`src/rtl/quad_enc_pkg.sv`:
```
// rtl/quad_enc_pkg.sv - shared phase encodings and widths for the rotary encoder front end
package quad_enc_pkg;

  typedef enum logic [1:0] {
    PH_00 = 2'b00,
    PH_01 = 2'b01,
    PH_11 = 2'b11,
    PH_10 = 2'b10
  } phase_t;

  // Sub-step accumulator is one bit wider than three so that +4 is representable.
  localparam int ACC_W = 4;
  localparam logic signed [ACC_W-1:0] ACC_ONE    = 4'sd1;
  localparam logic signed [ACC_W-1:0] ACC_DET_UP = 4'sd4;
  localparam logic signed [ACC_W-1:0] ACC_DET_DN = -4'sd4;

  localparam int VAL_W = 8;

  function automatic phase_t ph_up_next(input phase_t ph);
    case (ph)
      PH_00:   return PH_01;
      PH_01:   return PH_11;
      PH_11:   return PH_10;
      default: return PH_00;
    endcase
  endfunction

endpackage

```
`src/rtl/enc_debounce.sv`:
```
// rtl/enc_debounce.sv - 2-flop synchroniser plus sample-count debounce for one encoder input
module enc_debounce #(
  parameter int   DEB_SAMPLES = 8,
  parameter logic RST_LEVEL   = 1'b0
) (
  input  logic clk,
  input  logic rst,
  input  logic smp_en,
  input  logic din,
  output logic dout
);

  logic [1:0] sync;
  logic [7:0] cnt;

  always_ff @(posedge clk or negedge rst) begin
    if (!rst) begin
      sync <= {2{RST_LEVEL}};
      cnt  <= '0;
      dout <= RST_LEVEL;
    end else begin
      sync <= {sync[0], din};
      if (smp_en) begin
        if (sync[1] == dout) begin
          cnt <= '0;
        end else if (cnt == 8'(DEB_SAMPLES - 1)) begin
          dout <= ~dout;
          cnt  <= '0;
        end else begin
          cnt <= cnt + 8'd1;
        end
      end
    end
  end

endmodule

```
`src/rtl/quad_enc_accel.sv`:
```
// rtl/quad_enc_accel.sv - debounced quadrature decoder with accelerated, clamped 8-bit rate value
module quad_enc_accel
  import quad_enc_pkg::*;
#(
  parameter int DEB_SAMPLES  = 8,
  parameter int ACCEL_WINDOW = 32,
  parameter int ACCEL_STEP   = 4,
  parameter int VAL_RESET    = 8,
  parameter int VAL_MIN      = 1,
  parameter int VAL_MAX      = 255
) (
  input  logic             clk,
  input  logic             rst,
  input  logic             smp_en,
  input  logic             enc_a,
  input  logic             enc_b,
  input  logic             enc_btn_n,
  output logic [VAL_W-1:0] value,
  output logic             tick,
  output logic             dir,
  output logic             quad_err
);

  logic                    a_db, b_db, btn_db, btn_q;
  phase_t                  ph, ph_q;
  logic signed [ACC_W-1:0] acc, acc_nxt;
  logic [7:0]              gap;
  logic                    illegal, det_up, det_dn, press;
  logic [VAL_W-1:0]        delta, up_val, dn_val;
  logic [VAL_W:0]          sum, diff;

  enc_debounce #(.DEB_SAMPLES(DEB_SAMPLES), .RST_LEVEL(1'b0)) u_deb_a (
    .clk(clk), .rst(rst), .smp_en(smp_en), .din(enc_a), .dout(a_db));
  enc_debounce #(.DEB_SAMPLES(DEB_SAMPLES), .RST_LEVEL(1'b0)) u_deb_b (
    .clk(clk), .rst(rst), .smp_en(smp_en), .din(enc_b), .dout(b_db));
  enc_debounce #(.DEB_SAMPLES(DEB_SAMPLES), .RST_LEVEL(1'b1)) u_deb_btn (
    .clk(clk), .rst(rst), .smp_en(smp_en), .din(enc_btn_n), .dout(btn_db));

  assign ph    = phase_t'({a_db, b_db});
  assign press = btn_q & ~btn_db;

  // Decode one debounced phase move per clk; a detent is judged on arrival at 00.
  always_comb begin
    acc_nxt = acc;
    illegal = 1'b0;
    det_up  = 1'b0;
    det_dn  = 1'b0;
    if (ph != ph_q) begin
      if ((ph ^ ph_q) == 2'b11) begin
        illegal = 1'b1;
      end else if (ph == ph_up_next(ph_q)) begin
        if (acc != ACC_DET_UP) acc_nxt = acc + ACC_ONE;
      end else begin
        if (acc != ACC_DET_DN) acc_nxt = acc - ACC_ONE;
      end
      if (ph == PH_00) begin
        det_up  = (acc_nxt == ACC_DET_UP);
        det_dn  = (acc_nxt == ACC_DET_DN);
        acc_nxt = '0;
      end
    end
  end

  always_comb begin
    delta  = (gap < 8'(ACCEL_WINDOW)) ? VAL_W'(ACCEL_STEP) : VAL_W'(1);
    sum    = {1'b0, value} + {1'b0, delta};
    diff   = {1'b0, value} - {1'b0, delta};
    up_val = (sum > (VAL_W+1)'(VAL_MAX)) ? VAL_W'(VAL_MAX) : sum[VAL_W-1:0];
    dn_val = (diff[VAL_W] || diff < (VAL_W+1)'(VAL_MIN)) ? VAL_W'(VAL_MIN) : diff[VAL_W-1:0];
  end

  always_ff @(posedge clk or negedge rst) begin
    if (!rst) begin
      ph_q     <= PH_00;
      acc      <= '0;
      gap      <= 8'(ACCEL_WINDOW);
      btn_q    <= 1'b1;
      value    <= VAL_W'(VAL_RESET);
      tick     <= 1'b0;
      dir      <= 1'b0;
      quad_err <= 1'b0;
    end else begin
      ph_q  <= ph;
      acc   <= acc_nxt;
      btn_q <= btn_db;
      tick  <= press | det_up | det_dn;
      if (illegal) quad_err <= 1'b1;
      // A button press swallows a coincident detent, including its gap restart.
      if (press) begin
        value <= VAL_W'(VAL_RESET);
      end else if (det_up) begin
        value <= up_val;
        dir   <= 1'b1;
      end else if (det_dn) begin
        value <= dn_val;
        dir   <= 1'b0;
      end
      if (!press && (det_up || det_dn)) gap <= '0;
      else if (smp_en && gap < 8'(ACCEL_WINDOW)) gap <= gap + 8'd1;
    end
  end

endmodule

```
`config.mk`:
```
export PLATFORM = asap7
export DESIGN_NAME = quad_enc_accel
export DESIGN_NICKNAME = d
export VERILOG_FILES = /design/src/rtl/quad_enc_pkg.sv /design/src/rtl/enc_debounce.sv /design/src/rtl/quad_enc_accel.sv
export SDC_FILE = /design/constraint.sdc
export NUM_CORES = 1
export LEC_CHECK = 0
export BUFFER_PORTS_ARGS = -buffer_cell BUFx3_ASAP7_75t_R
export CAP_MARGIN = 20
export CORE_AREA = 1 1 16.2 16.4
export CORNER = WC
export CTS_CLUSTER_DIAMETER = 30
export DETAILED_ROUTE_END_ITERATION = 7
export DIE_AREA = 0 0 17.2 17.4
export PLACE_DENSITY = 0.47
export SLEW_MARGIN = 20
export SYNTH_ARGS = -nofsm -noshare
export SYNTH_HDL_FRONTEND = slang
export SYNTH_SLANG_ARGS = --single-unit
export TNS_END_PERCENT = 10
```
`constraint.sdc`:
```
# times in ps, capacitances in fF
create_clock -name clk -period 550 [get_ports clk]
set_input_delay 55 -clock clk [delete_from_list [all_inputs] [get_ports clk]]
set_output_delay 55 -clock clk [all_outputs]
set_load 5 [all_outputs]
```
`asap7_excerpts/config.mk`:
```
# From asap7/config.mk (excerpt)
# A value set with ?= is a default, which the design's own settings replace.
export DONT_USE_CELLS          = *x1p*_ASAP7* *xp*_ASAP7*
export DONT_USE_CELLS          += SDF* ICG*
export MIN_ROUTING_LAYER       ?= M2
export MIN_CLK_ROUTING_LAYER   ?= M4
export MAX_ROUTING_LAYER       ?= M7
```
`asap7_excerpts/tech.lef`:
```
# From asap7/lef/asap7_tech_1x_201209.lef (excerpt)
LAYER M2
  TYPE ROUTING ;
  DIRECTION HORIZONTAL ;
  WIDTH 0.018 ;
  PITCH 0.045 0.036 ;
END M2
LAYER M3
  TYPE ROUTING ;
  DIRECTION VERTICAL ;
  PITCH 0.036 ;
  WIDTH 0.018 ;
END M3
LAYER M4
  TYPE ROUTING ;
  DIRECTION HORIZONTAL ;
  PITCH 0.048 ;
  WIDTH 0.024 ;
END M4
LAYER M5
  TYPE ROUTING ;
  DIRECTION VERTICAL ;
  PITCH 0.048 ;
  WIDTH 0.024 ;
END M5
LAYER M6
  TYPE ROUTING ;
  DIRECTION HORIZONTAL ;
  PITCH 0.064 ;
  WIDTH 0.032 ;
END M6
LAYER M7
  TYPE ROUTING ;
  DIRECTION VERTICAL ;
  PITCH 0.064 ;
  WIDTH 0.032 ;
  TYPE ROUTING ;
  DIRECTION VERTICAL ;
END M7
# From asap7/lef/asap7sc7p5t_28_R_1x_220121a.lef (excerpt)
SITE asap7sc7p5t
  CLASS CORE ;
  SIZE 0.054 BY 0.270 ;
END asap7sc7p5t
```
`asap7_excerpts/setRC.tcl`:
```
# From asap7/setRC.tcl (excerpt)
# kohm/um and fF/um, for estimates until the routed wires are extracted.
set_layer_rc -layer M2 -resistance 4.62311E-02 -capacitance 1.84542E-01
set_layer_rc -layer M3 -resistance 3.63251E-02 -capacitance 1.53955E-01
set_layer_rc -layer M4 -resistance 2.03083E-02 -capacitance 1.89434E-01
set_layer_rc -layer M5 -resistance 1.93005E-02 -capacitance 1.71593E-01
set_layer_rc -layer M6 -resistance 1.18619E-02 -capacitance 1.76146E-01
set_layer_rc -layer M7 -resistance 1.25311E-02 -capacitance 1.47030E-01
set_wire_rc -signal -resistance 3.23151E-02 -capacitance 1.73323E-01
set_wire_rc -clock -resistance 5.13971E-02 -capacitance 1.44549E-01
```
`asap7_excerpts/cells.lib`:
```
/* Excerpt of the cell library that the flow read, with its values unchanged. It holds, for a
   selection of cell families, the type with the most total area after synthesis of run 1. Some
   cells of the worst setup path after synthesis of run 1 are included. Some of that path's arcs
   have their delay table, with only the index points near the path's slews and loads. Of an arc's
   conditions, only those that set its delay on the path are kept. Units and nominal conditions, the
   same in each file, are given once. Other cells, attributes and tables are omitted. */
/* asap7/lib/NLDM/asap7sc7p5t_AO_RVT_SS_nldm_211120.lib.gz */
library (asap7sc7p5t_AO_RVT_SS_nldm_211120) {
  delay_model : table_lookup;
  capacitive_load_unit (1,ff);
  leakage_power_unit : "1pW";
  time_unit : "1ps";
  voltage_unit : "1V";
  nom_temperature : 100;
  nom_voltage : 0.63;
  operating_conditions (PVT_0P63V_100C) {
    process : 1;
    temperature : 100;
    voltage : 0.63;
  }
  cell (AO21x1_ASAP7_75t_R) {
    area : 0.08748;
    leakage_power () {
      value : 1595.57;
    }
    pin (Y) {
      direction : output;
      function : "(A1 * A2) + (B)";
    }
    pin (A1) {
      direction : input;
      capacitance : 0.514506;
    }
    pin (A2) {
      direction : input;
      capacitance : 0.528252;
    }
    pin (B) {
      direction : input;
      capacitance : 0.529141;
    }
  }
}
/* asap7/lib/NLDM/asap7sc7p5t_INVBUF_RVT_SS_nldm_220122.lib.gz */
library (asap7sc7p5t_INVBUF_RVT_SS_nldm_211120) {
  cell (INVx1_ASAP7_75t_R) {
    area : 0.04374;
    leakage_power () {
      value : 707.158;
    }
    pin (Y) {
      direction : output;
      function : "!A";
    }
    pin (A) {
      direction : input;
      capacitance : 0.578766;
    }
  }
}
/* asap7/lib/NLDM/asap7sc7p5t_OA_RVT_SS_nldm_211120.lib.gz */
library (asap7sc7p5t_OA_RVT_SS_nldm_211120) {
  lu_table_template (delay_template_7x7_x1) {
    variable_1 : input_net_transition;
    variable_2 : total_output_net_capacitance;
  }
  cell (OA211x2_ASAP7_75t_R) {
    area : 0.11664;
    pin (Y) {
      direction : output;
      function : "(A1 * B * C) + (A2 * B * C)";
      timing () {
        related_pin : "A2";
        timing_sense : positive_unate;
        timing_type : combinational;
        cell_rise (delay_template_7x7_x1) {
          index_1 ("20, 40");
          index_2 ("1.44, 2.88");
          values ( \
            "41.541, 48.0157", \
            "47.8231, 54.2805" \
          );
        }
      }
    }
    pin (A1) {
      direction : input;
      capacitance : 0.452518;
    }
    pin (A2) {
      direction : input;
      capacitance : 0.481403;
    }
    pin (B) {
      direction : input;
      capacitance : 0.364942;
    }
    pin (C) {
      direction : input;
      capacitance : 0.375156;
    }
  }
  cell (OA21x2_ASAP7_75t_R) {
    area : 0.10206;
    leakage_power () {
      value : 2495.68;
    }
    pin (Y) {
      direction : output;
      function : "(A1 * B) + (A2 * B)";
    }
    pin (A1) {
      direction : input;
      capacitance : 0.513005;
    }
    pin (A2) {
      direction : input;
      capacitance : 0.542924;
    }
    pin (B) {
      direction : input;
      capacitance : 0.531608;
    }
  }
}
/* asap7/lib/NLDM/asap7sc7p5t_SEQ_RVT_SS_nldm_220123.lib */
library (asap7sc7p5t_SEQ_RVT_SS_nldm_220123) {
  lu_table_template (delay_template_7x7) {
    variable_1 : input_net_transition;
    variable_2 : total_output_net_capacitance;
  }
  cell (DFFASRHQNx1_ASAP7_75t_R) {
    area : 0.37908;
    leakage_power () {
      value : 4004.39;
    }
    pin (QN) {
      direction : output;
      function : "IQN";
      timing () {
        related_pin : "CLK";
        timing_sense : non_unate;
        timing_type : rising_edge;
        cell_fall (delay_template_7x7) {
          index_1 ("5, 10, 20");
          index_2 ("0.72, 1.44, 2.88, 5.76");
          values ( \
            "80.3453, 89.6984, 103.894, 124.444", \
            "82.1774, 91.5516, 105.75, 126.286", \
            "85.879, 95.2297, 109.433, 129.978" \
          );
        }
      }
    }
    pin (CLK) {
      direction : input;
      capacitance : 0.433982;
    }
    pin (D) {
      direction : input;
      capacitance : 0.527811;
    }
    pin (RESETN) {
      direction : input;
      capacitance : 0.704025;
    }
    pin (SETN) {
      direction : input;
      capacitance : 1.02641;
    }
    ff (IQN,IQNN) {
      clear : "!SETN";
      clocked_on : "CLK";
      next_state : "!D";
      preset : "!RESETN";
    }
  }
}
/* asap7/lib/NLDM/asap7sc7p5t_SIMPLE_RVT_SS_nldm_211120.lib.gz */
library (asap7sc7p5t_SIMPLE_RVT_SS_nldm_211120) {
  lu_table_template (delay_template_7x7_x1) {
    variable_1 : input_net_transition;
    variable_2 : total_output_net_capacitance;
  }
  cell (AND3x1_ASAP7_75t_R) {
    area : 0.08748;
    leakage_power () {
      value : 1507.8;
    }
    pin (Y) {
      direction : output;
      function : "(A * B * C)";
    }
    pin (A) {
      direction : input;
      capacitance : 0.548668;
    }
    pin (B) {
      direction : input;
      capacitance : 0.511133;
    }
    pin (C) {
      direction : input;
      capacitance : 0.510343;
    }
  }
  cell (FAx1_ASAP7_75t_R) {
    area : 0.20412;
    pin (CON) {
      direction : output;
      function : "(!A * !B) + (!A * !CI) + (!B * !CI)";
      timing () {
        related_pin : "B";
        timing_sense : negative_unate;
        timing_type : combinational;
        when : "(!A * CI)";
        cell_rise (delay_template_7x7_x1) {
          index_1 ("40, 80");
          index_2 ("1.44, 2.88");
          values ( \
            "50.8346, 69.5097", \
            "63.4268, 82.0602" \
          );
        }
      }
    }
    pin (SN) {
      direction : output;
      function : "(A * B * !CI) + (A * !B * CI) + (!A * B * CI) + (!A * !B * !CI)";
    }
    pin (A) {
      direction : input;
      capacitance : 1.68142;
    }
    pin (B) {
      direction : input;
      capacitance : 1.83977;
    }
    pin (CI) {
      direction : input;
      capacitance : 1.3961;
    }
  }
  cell (NAND3x1_ASAP7_75t_R) {
    area : 0.16038;
    pin (Y) {
      direction : output;
      function : "(!A) + (!B) + (!C)";
      timing () {
        related_pin : "C";
        timing_sense : negative_unate;
        timing_type : combinational;
        cell_rise (delay_template_7x7_x1) {
          index_1 ("20, 40, 80, 160");
          index_2 ("2.88, 5.76, 11.52");
          values ( \
            "40.155, 58.9851, 96.0636", \
            "47.6489, 66.283, 103.368", \
            "62.7538, 81.597, 118.848", \
            "86.0838, 110.443, 149.049" \
          );
        }
      }
    }
    pin (A) {
      direction : input;
      capacitance : 1.2053;
    }
    pin (B) {
      direction : input;
      capacitance : 1.17111;
    }
    pin (C) {
      direction : input;
      capacitance : 1.11928;
    }
  }
  cell (XNOR2x2_ASAP7_75t_R) {
    area : 0.16038;
    pin (Y) {
      direction : output;
      function : "(A * B) + (!A * !B)";
      timing () {
        related_pin : "B";
        timing_sense : negative_unate;
        timing_type : combinational;
        when : "!A";
        cell_fall (delay_template_7x7_x1) {
          index_1 ("80, 160, 320");
          index_2 ("1.44, 2.88");
          values ( \
            "69.093, 74.6678", \
            "80.7825, 86.3606", \
            "97.6364, 103.203" \
          );
        }
      }
    }
    pin (A) {
      direction : input;
      capacitance : 0.902191;
    }
    pin (B) {
      direction : input;
      capacitance : 0.858791;
    }
  }
}
```
# After elaboration in Yosys (flattened, before gate mapping)
# Cells that the tools add are included.
# Widths: inputs -> output; s select.
# word_totals
regBits,59
latch_bits,0
mem_bits_rw,0
romBits,0
inputBits,6
out_inout_bits,11
wordCells,99
memories,0
# classes
addsub,8
n_mul,0
div,0
n_lt_le_gt_ge,3
eq_ne,15
n_shift,0
muxes,31
bitwise,11
n_reduce_logical,14
# op_table
cell,n
$mux 8,13
$add 8x1->8 const B,4
$eq 8x3->1 const B,3
$mux 4,6
$add 8x3->9,1
$gt 9x8->1 const B,1
$lt 9x1->1 const B,1
$reduce_and 3->1,3
$sub 8x3->9,1
$lt 8x6->1 const B,1
$mux 1,8
$not 1->1,7
$pmux 2 s3,1
$add 4x2->4 const B,1
$eq 2x2->1 const B,2
$eq 4x3->1 const B,1
$eq 4x4->1 const B,1
$logic_not 2->1,2
$mux 2,2
$ne 4x3->1 const B,1
$ne 4x4->1 const B,1
$reduce_bool 2->1,2
$sub 4x2->4 const B,1
$eq 1x1->1,3
other kinds (12),15

# Depth between registers and ports, before layout
# Gate-level depths: netlist of run 1.
# depth
depth_word,14
ltp_mapped,11
mapped_depth_nobuf,10

# Cells and area by module
# A second synthesis of run 1 with hierarchy kept.
# unflattened
hier_cells,395
hier_area_um2,56.527
# modules_own_cells
module,instances,cells_per_inst,area_per_inst_um2,seq_area_each_um2
quad_enc_accel,1,221,30.195,9.856
enc_debounce,3,58,8.777,4.170

# Worst setup path after synthesis of run 1
# OpenSTA, ideal clock, no wires.
# synth_path
path_kind,register -> register
from,register gap[6]
to,register value[4]
setup_ps,33.3
arrival_time_ps,566.3
required_time_ps,516.7
setup_slack_ps,-49.6
stages_incl_launch_ff,12
path_buffers,1
period_less_slack_ps,599.6
path_cell_list,DFFASRHQNx1 NAND3x1 INVx1 FAx1 XNOR2x2 AND4x1 AO21x1 NAND2x1 OA211x2 OA21x2 AO32x1 BUFx2
# synth_via
elab_chain_cells,9
word_cells_on_any_way,12
classes_between,add/sub (2); order compare (3); mux (6); reduce/logical (1)
# synth_rtl
element,line_no,text
"start, declared",quad_enc_accel.sv:27,logic [7:0] gap;
"start signal, assigned",quad_enc_accel.sv:76,gap <= 8'(ACCEL_WINDOW);
"start signal, assigned",quad_enc_accel.sv:99,else if (smp_en && gap < 8'(ACCEL_WINDOW)) gap <= gap + 8'd1;
$lt 8x6->1 (*),quad_enc_accel.sv:65,delta = (gap < 8'(ACCEL_WINDOW)) ? VAL_W'(ACCEL_STEP) : VAL_W'(1);
$mux 3 (*),quad_enc_accel.sv:65,
$sub 8x3->9,quad_enc_accel.sv:67,"diff = {1'b0, value} - {1'b0, delta};"
$lt 9x1->1,quad_enc_accel.sv:69,dn_val = (diff[VAL_W] || diff < (VAL_W+1)'(VAL_MIN)) ? VAL_W'(VAL_MIN) : diff[VAL_W-1:0];
$logic_or 1x1->1,quad_enc_accel.sv:69,
$mux 8,quad_enc_accel.sv:69,
$mux 8,quad_enc_accel.sv:94,end else if (det_dn) begin
$mux 8 (*),quad_enc_accel.sv:91,end else if (det_up) begin
$mux 8 (*),quad_enc_accel.sv:89,if (press) begin
"end signal, assigned",quad_enc_accel.sv:90,value <= VAL_W'(VAL_RESET);
"end signal, assigned",quad_enc_accel.sv:92,value <= up_val;
"end signal, assigned",quad_enc_accel.sv:95,value <= dn_val;
"end, declared",quad_enc_accel.sv:18,"output logic [VAL_W-1:0] value,"
# Mark *: on every way between the ends. The rest lies on a longest branch, timed or not. The select of a mux whose other input is x is not followed.
# A chain may end at the register's enable or synchronous reset.

# Worst setup path in the final report of run 1
# layout_path
from,register gap[5]
to,register value[1]
# Same word-level chain as after synthesis.

# Cells and area after synthesis of run 1, for the excerpt's cell types
# synth_cell_usage
cell,n,area_um2
DFFASRHQNx1,59,22.366
AO21x1,31,2.712
INVx1,54,2.362
OA21x2,22,2.245
AND3x1,25,2.187
XNOR2x2,10,1.604
OA211x2,10,1.166
NAND3x1,3,0.481
FAx1,1,0.204
other types (29),198,21.360
all cells,413,56.687

# Slew, load and delay along the worst setup path after synthesis of run 1
# OpenSTA, ideal clock, no wires.
# synth_path_start
path_kind,register -> register
launch_clock_arrival_ps,0.0
# synth_path_arcs
cell,pins,edge_in_out,in_slew_ps,fanout,output_load_fF,arc_delay_ps
DFFASRHQNx1,CLK -> QN,rise -> fall,0.0,3,2.43,97.6
NAND3x1,C -> Y,fall -> rise,55.4,7,4.24,62.3
INVx1,A -> Y,rise -> fall,84.4,3,3.10,46.3
FAx1,B -> CON,fall -> rise,50.1,3,1.94,60.5
XNOR2x2,B -> Y,rise -> fall,94.2,1,0.51,67.6
AND4x1,D -> Y,fall -> fall,15.1,1,0.53,25.9
AO21x1,A2 -> Y,fall -> fall,12.7,2,1.40,34.9
NAND2x1,A -> Y,fall -> rise,21.9,4,1.94,29.1
OA211x2,A2 -> Y,rise -> rise,39.2,4,1.84,49.3
OA21x2,B -> Y,rise -> rise,25.3,1,0.46,32.6
AO32x1,A1 -> Y,rise -> rise,12.9,1,0.51,32.9
BUFx2,A -> Y,rise -> rise,21.6,1,0.53,27.1
# synth_capture
arrival_time_ps,566.3
required_time_ps,516.7
setup_slack_ps,-49.6

==> Flow_metrics.wiki, run 1 <==
{| class="wikitable"
! Metric !! Value
|-
| Floorplan row count || 56
|-
| Post-route cell area || 68.4 µm²
|-
| Hold Fails Final Rpt || 0
|-
| Class of the tightest hold or removal check || input port to register
|-
| Hpwl dp || 840 µm
|-
| Dominant cell by count in the synthesized netlist || DFFASRHQNx1
|-
| Final setup viols || 6
|-
| Max-slew headroom at the worst pin || 33.9%
|-
| Dominant cell type by area after synthesis || DFFASRHQNx1
|-
| Clock Sink Count || 59
|-
| Die extent in y || 17.4 µm
|-
| Reg2reg setup slack || -15 ps
|-
| Number of diodes added for antenna fixing || 0
|-
| Static leakage power || 715 nW
|-
| Violations in the final reports || negative setup slack
|-
| Cell depth of the worst min-delay path || 2
|-
| Top cell types by occurrence after synthesis || DFFASRHQNx1, INVx1, AO21x1
|-
| Peak ir drop on the vdd network || 2.99 mV
|-
| Critical setup path kind || register to register
|-
| Synthesized area per cell || 0.137 µm²
|-
| RR Endpoint || value[1]
|-
| Residual antenna-violating net count after detailed routing || 0
|-
| Die Span X || 17.2 µm
|-
| Syn Inst Count || 413
|-
| Critical Path Fanout Max || 4
|-
| Total cell area at the placement stage || 65.4 µm²
|-
| Distinct cell type count of the synthesized netlist || 38
|-
| Leading post-synthesis cells by cell area || DFFASRHQNx1, AO21x1, INVx1
|-
| TritonCTS clock tree || done
|-
| First-pass DRT Iterations || 3
|-
| Number of synthesized register bits || 59
|-
| Worst setup slack after layout || -15.0 ps
|-
| Area share of the largest cell type after synthesis || 39.5%
|-
| Routability congestion estimate || 0.545
|-
| Fraction of synthesis flops using an asynchronous set or reset pin || 100%
|-
| Area inside the core boundary || 229 µm²
|-
| Worst Setup End Kind || register
|-
| Number of max-slew violations in the final report || 0
|-
| IO buf count || 16
|-
| Post-synthesis instance area || 56.7 µm²
|-
| DRC Markers || 0
|-
| Critical path launch point type || register
|-
| Hold EP || u_deb_b.cnt[7]
|-
| Worst reg2reg path depth || 10
|-
| Peak Freq || 1.77 GHz
|-
| Net total in the final layout || 539
|-
| Final Instance Count excl. Fillers || 649
|-
| Via density || 6.39
|-
| Worst-case clock skew || 6.94 ps
|-
| Global-route wire length before repair || 1830 µm
|-
| R2r startpoint || gap[5]
|-
| Top FF cell, synth || DFFASRHQNx1
|-
| Maximum level of the CTS H-tree || 3
|-
| Total via count in the routed design || 4,150
|-
| Number of global-route vias before repair || 3,926
|-
| Area delta synth->final || 20.7%
|-
| Clock buffers created by TritonCTS || 9
|-
| Arrival time worst endpoint || 650 ps
|-
| Clock root buffer master || BUFx4
|-
| Total detailed-routing wirelength || 1120 µm
|-
| Time the final worst path needs with I/O delays and setup || 565 ps
|-
| PD cells || 9210 nW/µm²
|-
| Post-synthesis sequential area ratio || 39.5%
|-
| Source-to-sink clock delay at the later pin of the worst-skew pair || 94 ps
|-
| Placed cells || 621
|-
| Layout filler cell count || 1,057
|-
| Least-Margin Pin Slew || 211 ps
|-
| Routed length per placed instance || 1.72 µm
|-
| Pwr Total || 630 µW
|-
| RSZ-0062 raised after global routing || yes
|-
| Number of max-cap violations || 0
|-
| Aggregate global routing overflow || 0
|-
| Clock tree buffer depth || 2
|-
| Startpoint of the most critical hold path || smp_en
|-
| Run status || finished with violations
|-
| Yosys Warn Count || 1
|-
| Fraction of the cycle the final worst path needs || 103%
|-
| GRT Util Overall || 4.67%
|-
| Share of post-route cells with drive strength above 1 || 33.0%
|-
| Pin count of the biggest net entering global routing || 42
|-
| Detailed router's first-iteration violation count || 127
|-
| Num ports || 17
|-
| CTS clock-pin slew for the worst setup and hold paths || 37 ps
|-
| Total Die Area || 299 µm²
|-
| Data required, critical path || 635 ps
|-
| Starting utilization of the core area || 24.7%
|}
## how the worst max path moves through the flow
| stage | startpoint | end | slack (ps) | cells past startpoint |
|---|---|---|---|---|
| after floorplan | gap[5] | value[4] | -37 | 11 |
| after global placement | gap[5] | value[1] | -12 | 10 |
| after detailed placement | gap[5] | value[1] | -18 | 10 |
| after CTS | gap[7] | value[1] | -18 | 10 |
| after global routing | gap[5] | value[1] | -36 | 10 |
| final | gap[5] | value[1] | -15 | 10 |
## flip-flops by register name, summed over array words and instances (netlist names), 2 cells and up
| register | cells |
|---|---|
| acc | 4 |
| gap | 8 |
| ph_q | 2 |
| u_deb_a.cnt | 8 |
| u_deb_a.sync | 2 |
| u_deb_b.cnt | 8 |
| u_deb_b.sync | 2 |
| u_deb_btn.cnt | 8 |
| u_deb_btn.sync | 2 |
| value | 8 |
## logic make-up after synthesis
family,share of synthesized area [%]
compound gates,24.2
xor+xnor,5.68
fa+ha+maj,0.360
buf+inv,8.33
flops,39.5
other cells,0.0772
simple gates,21.9
## stage by stage
step / utilization, % / setup slack (ps) / TNS, ps / hold slack (ps)
after detailed placement: 28.5 / -17.5 / -41.3 / 59.8
after global placement: 28.5 / -12.0 / -22.2 / 59.8
after global routing: 29.8 / -36.3 / -198 / 0.419
after CTS: 29.7 / -18.5 / -63.6 / 1.46
final: 29.8 / -15.0 / -42.5 / 8.08
after floorplan: - / -36.9 / -104 / 12.2
## area by class of cell
type / count / area [µm²] / share of cell area, %
multi-input cells: 274 / 29.7 / 43.5
flip-flops and latches: 59 / 22.4 / 32.7
repair buffers: 74 / 6.12 / 8.95
well taps: 112 / 3.27 / 4.77
tie cells: 59 / 2.58 / 3.77
inverters: 55 / 2.43 / 3.56
clock buffers: 10 / 1.12 / 1.64
clock inverters: 6 / 0.773 / 1.13
## where the power goes
part / internal [mW] / switching, mW / leakage, nW
logic: 0.212 / 0.200 / 561
registers: 0.113 / 0.0279 / 125
clock network: 0.0340 / 0.0422 / 28.4
total: 0.359 / 0.270 / 715
## worst max-delay path, cell delays in order (launching register included)
cell and delay [ps]:
DFFASRHQNx1 103, NAND3x1 48, AND3x2 52, FAx1 77, INVx1 23, AND4x1 43
AO21x1 35, NAND2x1 18, OA211x2 57, OA211x2 59, OR3x1 43
## layer usage
layer | wire length, µm | GRT usage, % | up-vias
M1 | - | - | 1628
M2 | 461 | 10.4 | 2358
M3 | 568 | 9.53 | 145
M4 | 64 | 1.49 | 19
M5 | 20 | 1.28 | 0
M6 | 0 | 0 | 0
M7 | 0 | 0 | -
## timing repair
item,in CTS,in global routing
hold endpoints to repair,37,2
pin swaps,9,4
setup buffers,2,1
setup endpoints to repair,9,14
gates resized for setup,4,1
hold buffers,7,2
## placed cells by master, fill, tap and decap left out, drive strengths merged
cell       instances
OR5                1
OR2                8
FA                 1
AO22               5
AND3              25
AND2              18
OR4                8
DFFASRHQN         59
NOR2              18
AO211              2
OR3               20
AO221              5
XNOR2             11
NAND3              3
CKINVDC            1
OA211             10
AO21              31
BUF               84
OA31               1
AOI21              5
AND4              14
AOI221             2
OA21              22
OA22               2
AND5               4
XOR2               9
NAND2             15
INV               60
OAI21             15
AOI22              4
AO32              10
OAI22              5
TIEHI             59
Note: power is estimated with default switching activity, not from simulation.
==> run 2: changes to the inputs <==
--- a/config.mk
+++ b/config.mk
@@ -5,14 +5,15 @@
 export SDC_FILE = /design/constraint.sdc
 export NUM_CORES = 1
 export LEC_CHECK = 0
+export ABC_AREA = 1
 export BUFFER_PORTS_ARGS = -buffer_cell BUFx3_ASAP7_75t_R
 export CAP_MARGIN = 20
-export CORE_AREA = 1 1 16.2 16.4
+export CORE_AREA = 1 1 15.9 16.1
 export CORNER = WC
 export CTS_CLUSTER_DIAMETER = 30
 export DETAILED_ROUTE_END_ITERATION = 7
-export DIE_AREA = 0 0 17.2 17.4
-export PLACE_DENSITY = 0.47
+export DIE_AREA = 0 0 16.9 17.1
+export PLACE_DENSITY = 0.46
 export SLEW_MARGIN = 20
 export SYNTH_ARGS = -nofsm -noshare
 export SYNTH_HDL_FRONTEND = slang
==> constraint.sdc (replaced) <==
# times in ps, capacitances in fF
create_clock -name clk -period 580 [get_ports clk]
set_input_delay 58 -clock clk [delete_from_list [all_inputs] [get_ports clk]]
set_output_delay 58 -clock clk [all_outputs]
set_load 5 [all_outputs]
==> run 2 against run 1 <==
Compared with the run above:
- the run now ends clean
- die area is 3.4% lower
- non-clock buffer count is 32 lower
- largest cell class unchanged
- synthesized cell count is 0.97% lower
- synthesized area is 3.8% lower
- critical endpoint is now value[0]
- clock power is 6.0% lower
- flip-flop and latch count stayed put
- critical path type unchanged
- clock-buffer cell count stayed put
- first-iteration DRC count is 35% lower
==> Flow_metrics.wiki, run 2 <==
{| class="wikitable"
! Metric !! Value
|-
| Aggregate global routing overflow || 0 (unchanged)
|-
| Worst-case clock skew || 6.34 ps (was 6.94 ps)
|-
| Layer carrying the most global-route usage || M2 (unchanged)
|-
| Source-to-sink clock delay at the later pin of the worst-skew pair || 92 ps (was 94 ps)
|-
| Post-route cell area || 63.9 µm² (was 68.4 µm²)
|-
| M2 global-route usage || 9.97% (was 10.4%)
|-
| Routability congestion estimate || 0.535 (was 0.545)
|-
| Number of global-route vias before repair || 3,257 (was 3,926)
|-
| Total detailed-routing wirelength || 955 µm (was 1120 µm)
|-
| Run status || finished, final reports clean (was finished with violations)
|-
| Most common library cell in the layout ignoring fill and taps || INVx1
|-
| Critical setup path kind || register to register (unchanged)
|-
| Buffers plus inverters on the worst setup path || 1 (unchanged)
|-
| Syn Inst Count || 409 (was 413)
|-
| Most frequent cells in the layout || INVx1, DFFASRHQNx1, TIEHIx1 (was DFFASRHQNx1, TIEHIx1, INVx1)
|-
| Via density || 5.73 (was 6.39)
|-
| Top FF cell, synth || DFFASRHQNx1 (unchanged)
|-
| TritonCTS clock tree || done (unchanged)
|-
| Final setup viols || 0 (was 6)
|-
| Post-synthesis sequential area ratio || 41.0% (was 39.5%)
|-
| Cell with the biggest individual delay on the critical path || DFFASRHQNx1 (unchanged)
|-
| Routed length per placed instance || 1.56 µm (was 1.72 µm)
|-
| Peak Freq || 1.80 GHz (was 1.77 GHz)
|-
| M4 Resource Use GR || 1.76% (was 1.49%)
|-
| Hpwl dp || 708 µm (was 840 µm)
|-
| Distinct cell type count of the synthesized netlist || 35 (was 38)
|-
| RSZ-0062 raised after global routing || yes (unchanged)
|-
| Fraction of the cycle the final worst path needs || 95.7% (was 103%)
|-
| Number of diodes added for antenna fixing || 0 (unchanged)
|-
| Reg2reg setup slack || 25 ps (was -15 ps)
|-
| Starting utilization of the core area || 24.7% (about the same)
|-
| Largest incremental delay on the critical path || 102 ps (was 103 ps)
|-
| Total Die Area || 289 µm² (was 299 µm²)
|-
| Area inside the core boundary || 221 µm² (was 229 µm²)
|-
| GRT Util Overall || 4.20% (was 4.67%)
|-
| CTS clock-pin slew for the worst setup and hold paths || 35 ps (was 37 ps)
|-
| Die Span X || 16.9 µm (was 17.2 µm)
|-
| Detailed router's first-iteration violation count || 83 (was 127)
|-
| Least-Margin Pin Slew || 199 ps (was 211 ps)
|-
| Global-route wire length before repair || 1560 µm (was 1830 µm)
|-
| Time the final worst path needs with I/O delays and setup || 555 ps (was 565 ps)
|-
| Fraction of synthesis flops using an asynchronous set or reset pin || 100% (unchanged)
|-
| IO buf count || 16 (unchanged)
|-
| Dominant cell type by area after synthesis || DFFASRHQNx1 (unchanged)
|-
| DRC Markers || 0 (unchanged)
|-
| Num ports || 17 (unchanged)
|-
| Hold Fails Final Rpt || 0 (unchanged)
|-
| Area share of the largest cell type after synthesis || 41.0% (was 39.5%)
|-
| Clock root buffer master || BUFx4 (unchanged)
|-
| Residual antenna-violating net count after detailed routing || 0 (unchanged)
|-
| Top cell types by occurrence after synthesis || INVx1, DFFASRHQNx1, NAND2x1 (was DFFASRHQNx1, INVx1, AO21x1)
|-
| Share of post-route cells with drive strength above 1 || 26.0% (was 33.0%)
|-
| Dominant cell by count in the synthesized netlist || INVx1 (was DFFASRHQNx1)
|-
| Total via count in the routed design || 3,517 (was 4,150)
|-
| Critical path cell sequence || NAND2x1 -> OAI21x1 -> NOR2x1 -> FAx1 -> OR3x1 -> NOR3x1 -> AND2x2 -> AOI21x1 -> INVx1 -> NAND2x1 -> OAI21x1 -> OAI21x1 -> NAND2x1 (was NAND3x1 -> AND3x2 -> FAx1 -> INVx1 -> AND4x1 -> AO21x1 -> NAND2x1 -> OA211x2 -> OA211x2 -> OR3x1)
|-
| Arrival time worst endpoint || 620 ps (was 650 ps)
|-
| Net total in the final layout || 506 (was 539)
|-
| Worst Setup End Kind || register (unchanged)
|-
| Number of max-cap violations || 0 (unchanged)
|-
| Synthesized area per cell || 0.133 µm² (was 0.137 µm²)
|-
| Critical path launch point type || register (unchanged)
|-
| Critical Path Fanout Max || 2 (was 4)
|-
| Floorplan row count || 55 (was 56)
|-
| Fin util || 29.0% (was 29.8%)
|-
| Die extent in y || 17.1 µm (was 17.4 µm)
|-
| Number of synthesized register bits || 59 (unchanged)
|-
| Clock Sink Count || 59 (unchanged)
|-
| Area delta synth->final || 17.2% (was 20.7%)
|-
| Post-synthesis instance area || 54.5 µm² (was 56.7 µm²)
|-
| Peak ir drop on the vdd network || 2.25 mV (was 2.99 mV)
|-
| Leading post-synthesis cells by cell area || DFFASRHQNx1, NAND2x1, NOR2x1 (was DFFASRHQNx1, AO21x1, INVx1)
|-
| Max-slew headroom at the worst pin || 37.8% (was 33.9%)
|-
| First-pass DRT Iterations || 4 (was 3)
|-
| Clock buffers created by TritonCTS || 9 (unchanged)
|-
| Static leakage power || 637 nW (was 715 nW)
|-
| Maximum level of the CTS H-tree || 3 (unchanged)
|-
| Global-route track usage on M3 || 7.96% (was 9.53%)
|-
| Number of max-slew violations in the final report || 0 (unchanged)
|-
| Data required, critical path || 645 ps (was 635 ps)
|-
| Clock tree buffer depth || 2 (unchanged)
|-
| Total cell area at the placement stage || 61.1 µm² (was 65.4 µm²)
|-
| Crit-path leading delay family || simple AND/OR/NAND/NOR gates (unchanged)
|-
| PD cells || 7930 nW/µm² (was 9210 nW/µm²)
|-
| Pin count of the biggest net entering global routing || 40 (was 42)
|-
| Class of the tightest hold or removal check || input port to register (unchanged)
|-
| Yosys Warn Count || 1 (unchanged)
|}
run 2: metal layers:
| layer | vias to the layer above | routed length, µm |
|---|---|---|
| M4 | 16 | 50 |
| M6 | 0 | 0 |
| M2 | 2003 | 417 |
| M7 | - | 0 |
| M1 | 1409 | - |
| M3 | 89 | 472 |
| M5 | 0 | 14 |
run 2: cell families (layout without fill, tap and decap cells):
kind of cell,count (synthesis),after routing,share of synthesized area (%)
XOR/XNOR,24,24,7.09
flip-flops,59,59,41.0
AO/OA/AOI/OAI,86,86,17.3
AND/OR/NAND/NOR,145,145,25.1
other,1,59,0.0802
adder cells (fa/ha/maj),1,1,0.374
buffers and inverters,93,130,9.04
run 2: layout make-up:
cell class / instances / area [µm²]
clock buffers: 10 / 1.12
clock inverters: 6 / 0.773
fillers: 1025 / 157
inverters: 72 / 3.27
multi-input cells: 256 / 27.2
flip-flops and latches: 59 / 22.4
well taps: 110 / 3.21
tie cells: 59 / 2.58
repair buffers: 42 / 3.38
run 2: path summary, 6_finish.rpt:
check	from	cells after the start	to
max	gap[6]	13	value[0]
min	enc_btn_n	3	u_deb_btn.sync[0]
max reg2reg	gap[6]	13	value[0]
min reg2reg	u_deb_btn.sync[0]	1	u_deb_btn.sync[1]
max in group asynchronous	rst	3	acc[3]
min in group asynchronous	rst	2	u_deb_a.cnt[3]
run 2: power by group:
group | internal, mW | switching (mW)
Clock | 0.0321 | 0.0394
Combinational | 0.134 | 0.170
Sequential | 0.108 | 0.0215
Total | 0.275 | 0.231
run 2: stage by stage:
step / power [mW] / setup TNS [ps] / hold WS [ps] / instances / setup WS, ps
after floorplan: 0.396 / 0 / 15.2 / 467 / 5.92
after global placement: 0.431 / 0 / 62.7 / 587 / 23.6
after global routing: 0.532 / -10.4 / 3.88 / 614 / -7.75
final: 0.507 / 0 / 13.5 / 614 / 24.8
after detailed placement: 0.432 / 0 / 62.7 / 587 / 16.1
after CTS: 0.505 / 0 / 8.20 / 610 / 9.11
run 2: what timing repair did:
item,in CTS,in global routing
hold buffers,7,0
endpoints found under the setup margin,0,4
setup buffers,0,5
endpoints found under the hold margin,33,0
resized for setup,0,1
run 2: worst register-to-register path, stage delays in order, from the launching register on:
cell and delay, ps:
DFFASRHQNx1 102, NAND2x1 39, OAI21x1 26, NOR2x1 36, FAx1 91, OR3x1 63
NOR3x1 18, AND2x2 33, AOI21x1 16, INVx1 20, NAND2x1 20, OAI21x1 24
OAI21x1 19, NAND2x1 23
==> run 3: changes to the inputs <==
--- a/config.mk
+++ b/config.mk
@@ -8,14 +8,16 @@
 export ABC_AREA = 1
 export BUFFER_PORTS_ARGS = -buffer_cell BUFx3_ASAP7_75t_R
 export CAP_MARGIN = 20
-export CORE_AREA = 1 1 15.9 16.1
+export CORE_AREA = 1 1 17.1 17.3
 export CORNER = WC
 export CTS_CLUSTER_DIAMETER = 30
 export DETAILED_ROUTE_END_ITERATION = 7
-export DIE_AREA = 0 0 16.9 17.1
+export DIE_AREA = 0 0 18.1 18.3
 export PLACE_DENSITY = 0.46
 export SLEW_MARGIN = 20
 export SYNTH_ARGS = -nofsm -noshare
 export SYNTH_HDL_FRONTEND = slang
+export SYNTH_HIERARCHICAL = 1
+export SYNTH_MINIMUM_KEEP_SIZE = 0
 export SYNTH_SLANG_ARGS = --single-unit
 export TNS_END_PERCENT = 10
==> run 3 against run 2 <==
Compared with the run above:
- critical path depth unchanged
- setup slack worse by 18 ps
- synthesized cell count grew 12%
- final area is 15% higher
- combinational power up 23%
- first-iteration DRC count is 43% lower
- global-route usage barely moved
- clock skew grew 0.39 ps
- clock-buffer cell count increased by 1
- critical endpoint is now value[3]
==> Flow_metrics.wiki, run 3 <==
{| class="wikitable"
! Metric !! Value
|-
| Number of synthesized register bits || 59 (unchanged)
|-
| Starting utilization of the core area || 24.5% (was 24.7%)
|-
| Routed length per placed instance || 1.55 µm (was 1.56 µm)
|-
| Time the final worst path needs with I/O delays and setup || 574 ps (was 555 ps)
|-
| Die Span X || 18.1 µm (was 16.9 µm)
|-
| Die extent in y || 18.3 µm (was 17.1 µm)
|-
| IO buf count || 16 (unchanged)
|-
| PD cells || 7980 nW/µm² (was 7930 nW/µm²)
|-
| TritonCTS clock tree || done (unchanged)
|-
| CTS clock-pin slew for the worst setup and hold paths || 34 ps (was 35 ps)
|-
| Number of max-cap violations || 0 (unchanged)
|-
| Fraction of the cycle the final worst path needs || 98.9% (was 95.7%)
|-
| Arrival time worst endpoint || 637 ps (was 620 ps)
|-
| Peak Freq || 1.74 GHz (was 1.80 GHz)
|-
| Syn Inst Count || 460 (was 409)
|-
| Total detailed-routing wirelength || 1060 µm (was 955 µm)
|-
| First-pass DRT Iterations || 3 (was 4)
|-
| Clk network pwr share || 12.6% (was 14.1%)
|-
| Distinct cell type count of the synthesized netlist || 34 (was 35)
|-
| Storage cell area || 22.4 µm² (unchanged)
|-
| Final setup viols || 0 (unchanged)
|-
| Routability congestion estimate || 0.531 (was 0.535)
|-
| Clock Sink Count || 59 (unchanged)
|-
| Hpwl dp || 807 µm (was 708 µm)
|-
| Layout filler cell count || 1,207 (was 1,025)
|-
| DRC Markers || 0 (unchanged)
|-
| GRT Util Overall || 4.19% (was 4.20%)
|-
| Switching Power || 289 µW (was 231 µW)
|-
| Total via count in the routed design || 3,940 (was 3,517)
|-
| Detailed router's first-iteration violation count || 47 (was 83)
|-
| Run status || finished, final reports clean (unchanged)
|-
| Critical setup path kind || register to register (unchanged)
|-
| Maximum level of the CTS H-tree || 3 (unchanged)
|-
| Internal power || 298 µW (was 275 µW)
|-
| Top FF cell, synth || DFFASRHQNx1 (unchanged)
|-
| Critical Path Fanout Max || 4 (was 2)
|-
| Via density || 5.75 (was 5.73)
|-
| Dominant cell type by area after synthesis || DFFASRHQNx1 (unchanged)
|-
| Num ports || 17 (unchanged)
|-
| Global-route wire length before repair || 1800 µm (was 1560 µm)
|-
| Top cell types by occurrence after synthesis || DFFASRHQNx1, INVx1, NAND2x1 (was INVx1, DFFASRHQNx1, NAND2x1)
|-
| Final Instance Count excl. Fillers || 685 (was 614)
|-
| Register share of total power || 23.5% (was 25.7%)
|-
| Source-to-sink clock delay at the later pin of the worst-skew pair || 93 ps (was 92 ps)
|-
| Placed cells || 658 (was 587)
|-
| Least-Margin Pin Slew || 199 ps (about the same)
|-
| Fraction of synthesis flops using an asynchronous set or reset pin || 100% (unchanged)
|-
| Post-synthesis sequential area ratio || 35.2% (was 41.0%)
|-
| Pin count of the biggest net entering global routing || 38 (was 40)
|-
| Aggregate global routing overflow || 0 (unchanged)
|-
| RSZ-0062 raised after global routing || yes (unchanged)
|-
| Data required, critical path || 643 ps (was 645 ps)
|-
| Yosys Warn Count || 35 (was 1)
|-
| Number of global-route vias before repair || 3,748 (was 3,257)
|-
| Leading post-synthesis cells by cell area || DFFASRHQNx1, NAND2x1, NOR2x1 (unchanged)
|-
| Static leakage power || 714 nW (was 637 nW)
|-
| Post-route cell area || 73.6 µm² (was 63.9 µm²)
|-
| Total cell area at the placement stage || 71.0 µm² (was 61.1 µm²)
|-
| Clock buffers created by TritonCTS || 9 (unchanged)
|-
| Combinational share of power || 63.8% (was 60.2%)
|-
| Clock root buffer master || BUFx4 (unchanged)
|-
| Hold Fails Final Rpt || 0 (unchanged)
|-
| Area of the multi-input gates || 36.5 µm² (was 27.2 µm²)
|-
| Area inside the core boundary || 260 µm² (was 221 µm²)
|-
| Residual antenna-violating net count after detailed routing || 0 (unchanged)
|-
| Class of the tightest hold or removal check || input port to register (unchanged)
|-
| Synthesized area per cell || 0.138 µm² (was 0.133 µm²)
|-
| Max-slew headroom at the worst pin || 37.9% (was 37.8%)
|-
| Most frequent cells in the layout || DFFASRHQNx1, TIEHIx1, INVx1 (was INVx1, DFFASRHQNx1, TIEHIx1)
|-
| Floorplan row count || 60 (was 55)
|-
| Number of diodes added for antenna fixing || 0 (unchanged)
|-
| Area share of the largest cell type after synthesis || 35.2% (was 41.0%)
|-
| Clock tree buffer depth || 2 (unchanged)
|-
| Critical path launch point type || register (unchanged)
|-
| Number of max-slew violations in the final report || 0 (unchanged)
|-
| Share of total power consumed by net switching || 49.1% (was 45.6%)
|-
| Net total in the final layout || 567 (was 506)
|-
| Worst-case clock skew || 6.73 ps (was 6.34 ps)
|-
| Total Die Area || 331 µm² (was 289 µm²)
|-
| Area delta synth->final || 15.9% (was 17.2%)
|-
| Worst Setup End Kind || register (unchanged)
|-
| Share of post-route cells with drive strength above 1 || 26.7% (was 26.0%)
|-
| Post-synthesis instance area || 63.5 µm² (was 54.5 µm²)
|-
| Peak ir drop on the vdd network || 2.71 mV (was 2.25 mV)
|}
## run 3: cell types whose count changed in the layout (fill, tap and decap cells not counted), sizes merged, moves of 7 or more
cell,previous run,this run
NOR3,4,14
OAI22,2,10
XOR2,17,24
AO32,11,2
NOR2,40,59
AOI21,16,23
AND2,26,17
NAND2,43,62
NAND3,2,21
OAI21,23,30
## run 3: worst paths after layout
check / start / end / cells after the start / slack [ps]
setup / recovery: gap[7] / value[3] / 13 / 6
hold / removal: enc_btn_n / u_deb_btn/sync[0] / 3 / 13
setup reg to reg: gap[7] / value[3] / 13 / 6
hold reg to reg: u_deb_a/sync[0] / u_deb_a/sync[1] / 1 / 66
max in group asynchronous: rst / value[5] / 3 / 420
min in group asynchronous: rst / u_deb_a/sync[0] / 2 / 14
## run 3: metal layers
metal  up-vias  GRT usage [%]  routed length [µm]  part of all wire, %
M7           -              0                   0                    0
M5           0           1.45                  24                  2.3
M4          21           1.19                  47                  4.4
M2        2233           10.2                 486                   46
M1        1584              -                   -                    -
M6           0              0                   0                    0
M3         102           7.75                 505                   47
## run 3: power by group through the flow
| stage | Clock, mW | Combinational, mW | Sequential (mW) |
|---|---|---|---|
| after CTS | 0.0767 | 0.369 | 0.139 |
| final | 0.0744 | 0.375 | 0.138 |
| after global routing | 0.0799 | 0.395 | 0.141 |
| after detailed placement | 0 | 0.367 | 0.141 |
| after floorplan | 0 | 0.326 | 0.135 |
| after global placement | 0 | 0.367 | 0.141 |
## run 3: cells by family after synthesis
logic type / share of synthesized area [%]
flops: 35.2
compound gates: 15.5
fa+ha+maj: 0.321
buf+inv: 7.23
other cells: 0.275
xor+xnor: 8.21
simple gates: 33.3
## run 3: area by class of cell
cell class / instances / share of cell area (%)
clock buffers: 11 / 1.76
repair buffers: 43 / 4.69
multi-input cells: 315 / 49.6
clock inverters: 5 / 0.574
well taps: 120 / 4.75
inverters: 73 / 4.73
tie cells: 59 / 3.50
flip-flops and latches: 59 / 30.4
## run 3: critical path: stages, from the launching register on
cell	delay (ps)
DFFASRHQNx1	101
NAND2x1	41
NOR2x2	28
NOR2x1	24
NAND2x1	23
FAx1	88
AND4x1	44
AND2x2	30
AND2x4	28
AOI21x1	43
NOR2x1	34
OAI21x1	19
NAND2x1	20
OAI21x1	20
## run 3: what timing repair did
item,CTS,global route
hold buffers,7,0
endpoints found under the hold margin,32,0
setup buffers,0,4
gates resized for setup,0,2
endpoints found under the setup margin,0,11
## run 3: per-stage QoR
step / power, mW / hold WS (ps) / setup WS [ps] / utilization, % / TNS (ps)
2_1_floorplan: 0.461 / 15.2 / -0.438 / - / -0.438
3_3_place_gp: 0.508 / 62.8 / 4.53 / 27.3 / 0
3_5_place_dp: 0.508 / 62.9 / 5.84 / 27.3 / 0
4_1_cts: 0.584 / 7.56 / 1.57 / 28.2 / 0
5_1_grt: 0.616 / 2.86 / -18.2 / 28.3 / -56.5
6_report: 0.588 / 12.7 / 6.41 / 28.3 / 0
